[config.mk]
export PLATFORM = ihp-sg13g2
export DESIGN_NAME = nt_node_pipe_flat
export DESIGN_NICKNAME = d
export VERILOG_FILES = /design/src/rtl/nt_node_pipe_if.sv /design/src/rtl/nt_node_pipe.sv /design/src/flat_wrapper.sv
export SDC_FILE = /design/constraint.sdc
export NUM_CORES = 1
export LEC_CHECK = 0
export CAP_MARGIN = 20
export CORE_AREA = 30 30 141 144
export DETAILED_ROUTE_END_ITERATION = 8
export DIE_AREA = 0 0 171 174
export DONT_BUFFER_PORTS = 1
export PLACE_DENSITY = 0.44
export SLEW_MARGIN = 5
export SYNTH_ARGS = -nofsm -noshare
export SYNTH_HDL_FRONTEND = slang
export SYNTH_SLANG_ARGS = --single-unit
[constraint.sdc]
create_clock -name I1470_clk -period 0.96 [get_ports I1470_clk]
set_input_delay 0.192 -clock I1470_clk [delete_from_list [all_inputs] [get_ports I1470_clk]]
set_output_delay 0.192 -clock I1470_clk [all_outputs]
set_load 0.02 [all_outputs]
[src/rtl/nt_node_pipe_if.sv]
// nt_node_pipe_if: groups the operand, control and result signals of the
// trust node. The master drives operands, pol, valid_in and cnt_clr; the slave drives the results.
interface nt_node_pipe_if #(
    parameter int WIDTH = 4,
    parameter int CNT_W = 8
);
    logic             valid_in;
    logic [WIDTH-1:0] in_a;
    logic [WIDTH-1:0] in_b;
    logic [WIDTH-1:0] in_c;
    logic [WIDTH-1:0] in_d;
    logic [WIDTH-1:0] in_e;
    logic [WIDTH-1:0] in_f;
    logic [WIDTH-1:0] in_g;
    logic             pol;
    logic             cnt_clr;
    logic [WIDTH-1:0] out_node;
    logic             out_valid;
    logic [CNT_W-1:0] rare_cnt;
    logic             rare_sat;

    modport master (
        output valid_in, in_a, in_b, in_c, in_d,
        output in_e, in_f, in_g, pol, cnt_clr,
        input  out_node, out_valid, rare_cnt, rare_sat
    );

    modport slave (
        input  valid_in, in_a, in_b, in_c, in_d,
        input  in_e, in_f, in_g, pol, cnt_clr,
        output out_node, out_valid, rare_cnt, rare_sat
    );
endinterface

[src/rtl/nt_node_pipe.sv]
// nt_node_pipe: pipelined two-branch NAND trust node over WIDTH lanes.
// Ports: I1470_clk, I1477_rst (sync, active-high), bus (slave modport).
module nt_node_pipe #(
    parameter int WIDTH = 4,
    parameter int DEPTH = 1,
    parameter int CNT_W = 8
) (
    input logic          I1470_clk,
    input logic          I1477_rst,
    nt_node_pipe_if.slave bus
);
    logic [WIDTH-1:0] a_q, b_q, c_q, d_q, e_q, f_q, g_q;
    logic [WIDTH-1:0] a_d, b_d, c_d, d_d, e_d, f_d, g_d;
    logic             pol_a_q, pol_a_d;
    logic             va_q, va_d;

    logic [WIDTH-1:0] p_term, n1, h_term, t_term;

    logic [DEPTH-1:0][WIDTH-1:0] t_dl_q, t_dl_d;
    logic [DEPTH-1:0]            pol_dl_q, pol_dl_d;
    logic [DEPTH-1:0]            v_dl_q, v_dl_d;

    logic [WIDTH-1:0] t_end;
    logic             pol_end;
    logic             v_end;

    logic [WIDTH-1:0] out_node_q, out_node_d;
    logic             out_valid_q, out_valid_d;
    logic [CNT_W-1:0] rare_cnt_q, rare_cnt_d;
    logic             rare_sat_q, rare_sat_d;

    always_comb begin
        a_d     = bus.in_a;
        b_d     = bus.in_b;
        c_d     = bus.in_c;
        d_d     = bus.in_d;
        e_d     = bus.in_e;
        f_d     = bus.in_f;
        g_d     = bus.in_g;
        pol_a_d = bus.pol;
        va_d    = bus.valid_in;
    end

    always_comb begin
        p_term = ~(f_q & a_q) & g_q & b_q;
        n1     = ~(a_q & d_q);
        h_term = (n1 | c_q) & e_q;
        t_term = p_term & h_term;
    end

    // Delay line balancing both branches; shifts every cycle, tag or not.
    always_comb begin
        t_dl_d      = t_dl_q;
        pol_dl_d    = pol_dl_q;
        v_dl_d      = v_dl_q;
        t_dl_d[0]   = t_term;
        pol_dl_d[0] = pol_a_q;
        v_dl_d[0]   = va_q;
        for (int i = 1; i < DEPTH; i++) begin
            t_dl_d[i]   = t_dl_q[i-1];
            pol_dl_d[i] = pol_dl_q[i-1];
            v_dl_d[i]   = v_dl_q[i-1];
        end
    end

    always_comb begin
        t_end   = t_dl_q[DEPTH-1];
        pol_end = pol_dl_q[DEPTH-1];
        v_end   = v_dl_q[DEPTH-1];
    end

    always_comb begin
        out_node_d  = out_node_q;
        out_valid_d = v_end;
        rare_cnt_d  = rare_cnt_q;
        if (v_end) begin
            out_node_d = pol_end ? t_end : ~t_end;
        end
        // Clear dominates; otherwise saturate at all-ones.
        if (bus.cnt_clr) begin
            rare_cnt_d = '0;
        end else if (v_end && (|t_end) && (rare_cnt_q != '1)) begin
            rare_cnt_d = rare_cnt_q + 1'b1;
        end
        rare_sat_d = (rare_cnt_d == '1);
    end

    always_ff @(posedge I1470_clk) begin
        if (I1477_rst) begin
            a_q         <= '0;
            b_q         <= '0;
            c_q         <= '0;
            d_q         <= '0;
            e_q         <= '0;
            f_q         <= '0;
            g_q         <= '0;
            pol_a_q     <= 1'b0;
            va_q        <= 1'b0;
            t_dl_q      <= '0;
            pol_dl_q    <= '0;
            v_dl_q      <= '0;
            out_node_q  <= '1;
            out_valid_q <= 1'b0;
            rare_cnt_q  <= '0;
            rare_sat_q  <= 1'b0;
        end else begin
            a_q         <= a_d;
            b_q         <= b_d;
            c_q         <= c_d;
            d_q         <= d_d;
            e_q         <= e_d;
            f_q         <= f_d;
            g_q         <= g_d;
            pol_a_q     <= pol_a_d;
            va_q        <= va_d;
            t_dl_q      <= t_dl_d;
            pol_dl_q    <= pol_dl_d;
            v_dl_q      <= v_dl_d;
            out_node_q  <= out_node_d;
            out_valid_q <= out_valid_d;
            rare_cnt_q  <= rare_cnt_d;
            rare_sat_q  <= rare_sat_d;
        end
    end

    assign bus.out_node  = out_node_q;
    assign bus.out_valid = out_valid_q;
    assign bus.rare_cnt  = rare_cnt_q;
    assign bus.rare_sat  = rare_sat_q;
endmodule

[src/flat_wrapper.sv]
// flat-port wrapper written by rule: the top's interface ports become plain ports
module nt_node_pipe_flat 
#(
    parameter int WIDTH = 4,
    parameter int DEPTH = 1,
    parameter int CNT_W = 8
)
  (I1470_clk, I1477_rst, bus_valid_in, bus_in_a, bus_in_b, bus_in_c, bus_in_d, bus_in_e, bus_in_f, bus_in_g, bus_pol, bus_cnt_clr, bus_out_node, bus_out_valid, bus_rare_cnt, bus_rare_sat);
  nt_node_pipe_if #(.WIDTH(WIDTH), .CNT_W(CNT_W)) bus_i ();
  input logic I1470_clk;
  input logic I1477_rst;
  input wire logic [$bits(bus_i.valid_in)-1:0] bus_valid_in;
  input wire logic [$bits(bus_i.in_a)-1:0] bus_in_a;
  input wire logic [$bits(bus_i.in_b)-1:0] bus_in_b;
  input wire logic [$bits(bus_i.in_c)-1:0] bus_in_c;
  input wire logic [$bits(bus_i.in_d)-1:0] bus_in_d;
  input wire logic [$bits(bus_i.in_e)-1:0] bus_in_e;
  input wire logic [$bits(bus_i.in_f)-1:0] bus_in_f;
  input wire logic [$bits(bus_i.in_g)-1:0] bus_in_g;
  input wire logic [$bits(bus_i.pol)-1:0] bus_pol;
  input wire logic [$bits(bus_i.cnt_clr)-1:0] bus_cnt_clr;
  output wire logic [$bits(bus_i.out_node)-1:0] bus_out_node;
  output wire logic [$bits(bus_i.out_valid)-1:0] bus_out_valid;
  output wire logic [$bits(bus_i.rare_cnt)-1:0] bus_rare_cnt;
  output wire logic [$bits(bus_i.rare_sat)-1:0] bus_rare_sat;
  assign bus_i.valid_in = bus_valid_in;
  assign bus_i.in_a = bus_in_a;
  assign bus_i.in_b = bus_in_b;
  assign bus_i.in_c = bus_in_c;
  assign bus_i.in_d = bus_in_d;
  assign bus_i.in_e = bus_in_e;
  assign bus_i.in_f = bus_in_f;
  assign bus_i.in_g = bus_in_g;
  assign bus_i.pol = bus_pol;
  assign bus_i.cnt_clr = bus_cnt_clr;
  assign bus_out_node = bus_i.out_node;
  assign bus_out_valid = bus_i.out_valid;
  assign bus_rare_cnt = bus_i.rare_cnt;
  assign bus_rare_sat = bus_i.rare_sat;
  nt_node_pipe #(.WIDTH(WIDTH), .DEPTH(DEPTH), .CNT_W(CNT_W)) u_core (.I1470_clk(I1470_clk), .I1477_rst(I1477_rst), .bus(bus_i));
endmodule
==> metrics, run 1 <==
WP data arrival=1000 ps; Routed Antenna Nets=0; H-tree levels=3; DR vias/cell=4.92; well tap count=0; outcome=finished, violations left; Critical path buffers and inverters=1; Placed Area=4060 sq um; max-fanout violation count=1; Final Cell Area=4270 sq um; critical path fanouts, max=4; critical path type=flop to flop; drt first pass iters=4; number of I/O pins=47; Compound-Gate Fraction of Synth Area=4.37%; top_reg_cell synth=dfrbpq_1; Cells after Synth=169; Hold Vio Cnt, Final=0; CP Launch Type=flop; fmax=1100 MHz; Placed Cells=231; clk root buf=buf_4; Setup violations, final=0; Overflow after GRT=0; Port-buffer cells=0; vias in the first global route=1386; Clock transition at path regs=50 ps; Worst slew margin=91.5%; xor/xnor cell area share of the yosys netlist=1.61%; Die Ht=174 microns; area share of and/or/nand/nor cells after synthesis=22.8%; worst slew pin tran=214 ps; drt total wl=6030 microns; CP top delay family=simple AND/OR/NAND/NOR gates; critical path endpoint category=flop; Metal4 wire length=74 microns; Worst path slowest cell=dfrbpq_1; violated checks=max-fanout violations; initial antenna violation count=0; wire length on Metal3=2910 microns; Die W=171 microns; Core Box Area=12500 sq um; Hold Path Class=input port to flop; CP cell instances=nor4_1 > buf_1 > or4_1 > a221oi_1; DIE AREA=29800 sq um; Layout area overhead=18.5%; CTS Buf Count=9; first-pass GRT wire length=9300 microns; Detailed Route Iter0 Violations=43; Synth top cells by count=dfrbpq_1, nor2b_1, nor2_1; Period minus WS final=906 ps; post-synthesis cell area=3610 sq um; GPL Wtd Cong=0.498; Clock Skews=6.16 ps; mux share of post-synthesis cell area=1.01%; all-layer global routing usage=2.96%; post-synthesis cell type count=21; Placement Rows=30; vias=1225; post-route insts no fill=249; routed len/inst=24.2 microns; TritonCTS clock tree=done; Final Max Tran Viols=0; Setup TNS=0 ps; net count reported at finish=278; ranking of synthesized cells by area=dfrbpq_1, nor2b_1, and4_1, nor2_1, a21oi_1; Worst-Skew Late Latency=230 ps; Leak=525 nW; Max VDD drop=4.73 mV; P per Cell Area=885 nW/um^2; maxcap violations=0; Power, Total=3.78 mW; Ys Warns=1; count leader, synth=dfrbpq_1; Initial Util=28.8%; cell taking the most area after synthesis=dfrbpq_1; DRT Metal2 WL=3050 microns; CTS Sinks=50; crit-path max cell delay=230 ps; Residual DRC=0; WP data required=1050 ps; Seq/Total Area, Yosys=67.9%; share of layout cells above drive strength 1=6.83%; RSZ-0062 raised after global routing=false; synthesized area per cell=21.4 sq um; FF+latch count, synth=50; fin crit share=94.4%; largest family of logic cells by synthesized area=simple AND/OR/NAND/NOR gates; clock tree buffer depth=2; post-synth top area share=67.9%; dpl hpwl=4580 microns; ANT cells=0; largest net degree at the start of global routing=44
-- state kept, by name, indices dropped and copies added (netlist names) --
signal	count
u_core.bus.rare_cnt	8
u_core.a_q	4
u_core.b_q	4
u_core.bus.out_node	4
u_core.c_q	4
u_core.d_q	4
u_core.e_q	4
u_core.f_q	4
u_core.g_q	4
u_core.t_dl_q	4
u_core.bus.out_valid	1
u_core.bus.rare_sat	1
u_core.out_valid_d	1
u_core.pol_a_q	1
u_core.pol_dl_q	1
u_core.v_dl_d	1
-- stage by stage --
stage / hold slack (ps) / utilization (%) / setup slack, ps
after floorplan: 246 / - / 4.24
after global placement: 250 / 32.4 / 75.3
after detailed placement: 250 / 32.4 / 59.4
after CTS: 10.1 / 33.7 / 23.5
after global routing: 2.59 / 34.1 / 13.7
final: 13.7 / 34.1 / 54.0
-- power by group --
part | internal [mW] | total [mW] | switching (mW)
clock | 0.364 | 0.817 | 0.453
sequential | 2.85 | 2.87 | 0.0143
combinational | 0.0493 | 0.0986 | 0.0493
-- per-layer routing --
metal | track usage (%) | up-vias | part of all wire (%)
Metal1 | - | 716 | -
Metal2 | 6.87 | 500 | 51
Metal4 | 0 | 0 | 1.2
Metal3 | 5.14 | 9 | 48
Metal5 | 0 | - | 0
-- final cells by class --
cell class	instances	area, sq um
Timing Repair Buffer	23	196
Clock buffer	9	131
Fill cell	830	8240
Tie cell	50	363
Sequential cell	50	2450
Inverter	5	27.2
Clock inverter	6	32.7
Multi-Input combinational cell	106	1070
-- cell usage in the layout (no fill, tap or decap) --
master         synthesis  layout
nand4_1                4       4
dfrbpq_2               0       1
mux2_1                 2       2
and3_1                 1       1
a221oi_1               4       4
inv_1                  5      11
or2_1                  5       5
o21ai_1                4       4
xor2_1                 4       4
nor4_2                 1       1
nor3_1                 3       3
nor4_1                 3       3
nand2_1                4       4
a21oi_1                7       7
dlygate4sd3_1          0       2
and2_1                 4       4
nor2_1                11      11
buf_4                  0       9
tiehi                  1      50
or4_1                  2       2
and4_1                 7       7
dfrbpq_1              50      49
buf_1                  7      15
buf_2                  0       6
nor2b_1               40      40
-- worst paths after layout --
path | slack, ps | from | endpoint | cells after the start
worst max-delay path | 50 | u_core.t_dl_q[2] | u_core.bus.rare_cnt[6] | 4
worst min-delay path | 10 | I1477_rst | u_core.f_q[0] | 1
worst max register to register | 50 | u_core.t_dl_q[2] | u_core.bus.rare_cnt[6] | 4
worst min register to register | 260 | u_core.v_dl_d | u_core.out_valid_d | 1
-- what timing repair did --
action,4_1_cts,5_1_grt
resized for setup,0,5
endpoints found under the setup margin,0,6
endpoints found under the hold margin,0,11
hold buffers,0,2
setup buffers,0,1
-- cells by family (layout without fill, tap and decap cells) --
group / count (synthesis) / in the layout
XOR/XNOR: 4 / 4
AND/OR/NAND/NOR: 85 / 85
flip-flops: 50 / 50
other: 1 / 50
buffers and inverters: 12 / 43
AO/OA/AOI/OAI: 15 / 15
multiplexers: 2 / 2
(Power assumes the default switching activity.)
==> inputs of run 2 (changes only) <==
PLACE_DENSITY = 0.56   (was 0.44)
==> metrics, run 2 (same netlist as run 1, synthesis figures left out) <==
outcome=complete, no violations; clock tree buffer depth=2; Comb pwr share=2.4%; CTS Buf Count=9; H-tree levels=3; Overflow after GRT=0; Core Box Area=12500 sq um; largest net degree at the start of global routing=44; max-fanout violation count=0; DIE AREA=29800 sq um; P per Cell Area=887 nW/um^2; Period minus WS final=911 ps; initial antenna violation count=0; Port-buffer cells=0; DRT Metal2 WL=3040 microns; Power, Total=3.76 mW; commonest non-fill, non-tap cell in the layout=tiehi; Routed Antenna Nets=0; R2R Setup Slk=50 ps; drt total wl=5830 microns; vias=1229; Switching Share=13.1%; Hold Path Sink=u_core.c_q[0]; Detailed Route Iter0 Violations=71; wire length on Metal3=2740 microns; Setup TNS=0 ps; HP Start=I1477_rst; Max VDD drop=4.57 mV; hold path cells=1; Hold Path Class=input port to flop; critical path launch point=u_core.bus.rare_cnt[2]; Worst-Skew Late Latency=230 ps; Placement Rows=30; Initial Util=28.8%; worst r2r path cells=3; number of I/O pins=47; Reg power frac=76.3%; maxcap violations=0; Placed Area=4050 sq um; Die W=171 microns; Residual DRC=0; well tap count=0; Die Ht=174 microns; DR vias/cell=5.00; Reg2Reg Launch Point=u_core.bus.rare_cnt[2]; routed len/inst=23.7 microns; Clock Skews=3.23 ps; drt first pass iters=5; Layout area overhead=17.3%; share of layout cells above drive strength 1=4.88%; worst slew pin tran=205 ps; Final Max Tran Viols=0; critical path endpoint category=flop; Metal4 wire length=43 microns; ANT cells=0; Final Cell Area=4230 sq um; all-layer global routing usage=2.87%; first-pass GRT wire length=9080 microns; switching power=0.493 mW; Clock transition at path regs=50 ps; WP data required=1050 ps; WP data arrival=1010 ps; GPL Wtd Cong=0.494; critical path fanouts, max=4; Clk pwr share=21.3%; fin crit share=94.9%; Hold Vio Cnt, Final=0; filler cell count=825; net count reported at finish=275; critical path type=flop to flop; dpl hpwl=4550 microns; Max Used Layer=Metal5; Leak=529 nW; r2r endpoint=u_core.bus.rare_cnt[6]; CTS Sinks=50; Util after Layout=33.8%; Power Internal=3.26 mW; most frequent cells in the layout=tiehi, dfrbpq_1, nor2b_1; max reg flops=8; Worst slew margin=91.8%; clk root buf=buf_4; Setup violations, final=0; vias in the first global route=1347; RSZ-0062 raised after global routing=false; fmax=1100 MHz; CP Launch Type=flop; TritonCTS clock tree=done
[run 2: cell count changes in the layout (fill, tap and decap cells not counted), sizes merged]
| cell | before | now |
|---|---|---|
| buf | 30 | 28 |
| dlygate4sd3 | 2 | 1 |
[run 2: cell type report]
type | instances | area (sq um) | share of cell area [%]
clock buffer | 9 | 131 | 3.08
sequential | 50 | 2450 | 57.9
inverter | 5 | 27.2 | 0.643
clock inverter | 6 | 32.7 | 0.771
multi-input combinational | 106 | 1070 | 25.4
timing repair buffer | 20 | 154 | 3.64
tie | 50 | 363 | 8.57
[run 2: how the worst max path moves through the flow]
stage,depth (start not counted),to,slack [ps]
6_report,3,u_core.bus.rare_cnt[6],50
5_1_grt,3,u_core.bus.rare_cnt[6],4
4_1_cts,3,u_core.bus.rare_cnt[2],50
3_5_place_dp,3,u_core.bus.rare_cnt[4],70
3_3_place_gp,3,u_core.bus.rare_cnt[2],50
2_1_floorplan,3,u_core.bus.rare_cnt[4],4
[run 2: power by group through the flow]
stage | combinational [mW] | sequential (mW) | clock [mW]
2_1_floorplan | 0.0876 | 2.90 | 0
6_report | 0.0910 | 2.87 | 0.799
3_3_place_gp | 0.0862 | 2.90 | 0
4_1_cts | 0.0866 | 2.86 | 0.856
5_1_grt | 0.105 | 2.86 | 0.944
3_5_place_dp | 0.0863 | 2.90 | 0
[run 2: per-layer routing]
layer	vias to the layer above	track usage [%]
Metal5	-	0
Metal2	497	6.74
Metal4	2	0
Metal3	19	4.90
Metal1	711	-
[run 2: timing repair]
item | in CTS | in global routing
hold endpoints to repair | 0 | 1
setup buffers | 0 | 0
setup endpoints to repair | 0 | 2
gates resized for setup | 0 | 1
hold buffers | 0 | 1
[run 2: through the flow]
step	worst slack [ps]	hold WS, ps	std cells
after detailed placement	67.4	252	230
after global routing	4.15	5.18	246
final	49.1	16.5	246
after floorplan	4.24	246	218
after CTS	47.4	20.2	245
after global placement	49.0	252	230
[run 2: worst max-delay path: stages (launching register included)]
cell and delay (ps):
dfrbpq_1 210, nand4_1 210, or4_1 210, a221oi_1 140
==> inputs of run 3 (changes only) <==
HOLD_SLACK_MARGIN = 0.06   (was not set)
==> metrics, run 3 (same netlist as run 1, synthesis figures left out) <==
outcome=complete, no violations; Final Max Tran Viols=0; Overflow after GRT=0; worst r2r path cells=3; critical path type=flop to flop; Layout area overhead=33.2%; ANT cells=0; net count reported at finish=312; fin crit share=94.4%; DRT Metal2 WL=3630 microns; share of layout cells above drive strength 1=4.95%; max-fanout violation count=0; worst slew pin tran=202 ps; number of I/O pins=47; end of the critical path=u_core.bus.rare_cnt[6]; clock tree buffer depth=2; vias=1359; critical path launch point=u_core.bus.rare_cnt[2]; Setup violations, final=0; critical path fanouts, max=4; commonest non-fill, non-tap cell in the layout=tiehi; Clock transition at path regs=50 ps; initial antenna violation count=0; Setup TNS=0 ps; Residual DRC=0; well tap count=0; GPL Wtd Cong=0.494; WP data arrival=1000 ps; Critical path buffers and inverters=0; Placement Rows=30; wire length on Metal3=2970 microns; Metal4 wire length=56 microns; RSZ-0062 raised after global routing=false; Die W=171 microns; r2r endpoint=u_core.bus.rare_cnt[6]; CP top delay family=simple AND/OR/NAND/NOR gates; Die Ht=174 microns; Max VDD drop=4.83 mV; post-route insts no fill=283; Power, Total=3.86 mW; Core Box Area=12500 sq um; routed len/inst=23.5 microns; WP data required=1050 ps; DIE AREA=29800 sq um; critical path endpoint category=flop; Reg2Reg Launch Point=u_core.bus.rare_cnt[2]; CTS Sinks=50; Leak=506 nW; drt first pass iters=4; Worst path slowest cell=dfrbpq_1; Clock Skews=3.95 ps; filler cell count=785; fmax=1100 MHz; Detailed Route Iter0 Violations=76; Worst slew margin=91.9%; P per Cell Area=803 nW/um^2; Hold Path Class=input port to flop; Initial Util=28.8%; CTS Buf Count=9; Placed Cells=230; largest net degree at the start of global routing=27; clk root buf=buf_4; Routed Antenna Nets=0; Max Used Layer=Metal4; TritonCTS clock tree=done; DR vias/cell=4.80; worst setup margin=53.4 ps; dpl hpwl=4550 microns; Port-buffer cells=0; H-tree levels=3; post-placement setup slack=67.4 ps; max reg flops=8; CP cell instances=nand4_1 > or4_1 > a221oi_1; drt total wl=6650 microns; Util after Layout=38.4%; all-layer global routing usage=3.12%; first-pass GRT wire length=9990 microns; CP Launch Type=flop; critical path depth=3; R2R Setup Slk=50 ps; most frequent cells in the layout=tiehi, dfrbpq_1, nor2b_1; vias in the first global route=1483; maxcap violations=0; Worst-Skew Late Latency=230 ps; Period minus WS final=907 ps; crit-path max cell delay=210 ps; Hold Vio Cnt, Final=0
==> run 3: cell types whose count changed in the layout (fill, tap and decap cells not counted) <==
cell and delta:
dlygate4sd3_1 +33, buf_1 +2, buf_2 +2
==> run 3: metrics by stage <==
step	hold WS, ps	cell area [sq um]
floorplan	246	3970
global placement	252	4050
detailed placement	252	4050
CTS	80.6	4770
global route	61.6	4810
finish	73.2	4810
==> run 3: per-layer routing <==
| layer | up-vias | GRT usage (%) |
|---|---|---|
| Metal1 | 786 | - |
| Metal2 | 555 | 7.58 |
| Metal3 | 18 | 5.14 |
| Metal4 | 0 | 0 |
| Metal5 | - | 0 |
==> run 3: cell type report <==
type | count | area, sq um | share of cell area (%)
Clock buffer | 9 | 131 | 2.72
Timing Repair Buffer | 57 | 726 | 15.1
Tie cell | 50 | 363 | 7.55
Inverter | 5 | 27.2 | 0.566
Sequential cell | 50 | 2450 | 51.0
Clock inverter | 6 | 32.7 | 0.680
Multi-Input combinational cell | 106 | 1070 | 22.3
==> run 3: how the worst min path moves through the flow <==
stage | startpoint | end | slack [ps] | cells after the start
2_1_floorplan | u_core.v_dl_d | u_core.out_valid_d | 250 | 1
3_3_place_gp | u_core.pol_a_q | u_core.pol_dl_q | 250 | 1
3_5_place_dp | u_core.v_dl_d | u_core.out_valid_d | 250 | 1
4_1_cts | I1477_rst | u_core.bus.out_node[0] | 80 | 1
5_1_grt | I1477_rst | u_core.bus.out_node[0] | 60 | 1
6_report | I1477_rst | u_core.bus.out_node[0] | 70 | 1
==> run 3: where the power goes <==
group	internal, mW	total (mW)	switching [mW]
sequential	2.85	2.87	0.0145
clock	0.364	0.806	0.441
combinational	0.120	0.187	0.0662
total	3.34	3.86	0.522
==> run 3: what timing repair did <==
item	CTS	global route
setup endpoints to repair	0	10
hold endpoints to repair	33	0
hold buffers	34	0
setup buffers	0	0
resized for setup	0	3
==> run 3: worst register-to-register path, delay by kind of cell (launching register included) <==
kind / cells / stage delay [ps]
AOI/OAI and AO/OA: 1 / 140
and+or+nand+nor: 2 / 420
DFF: 1 / 210
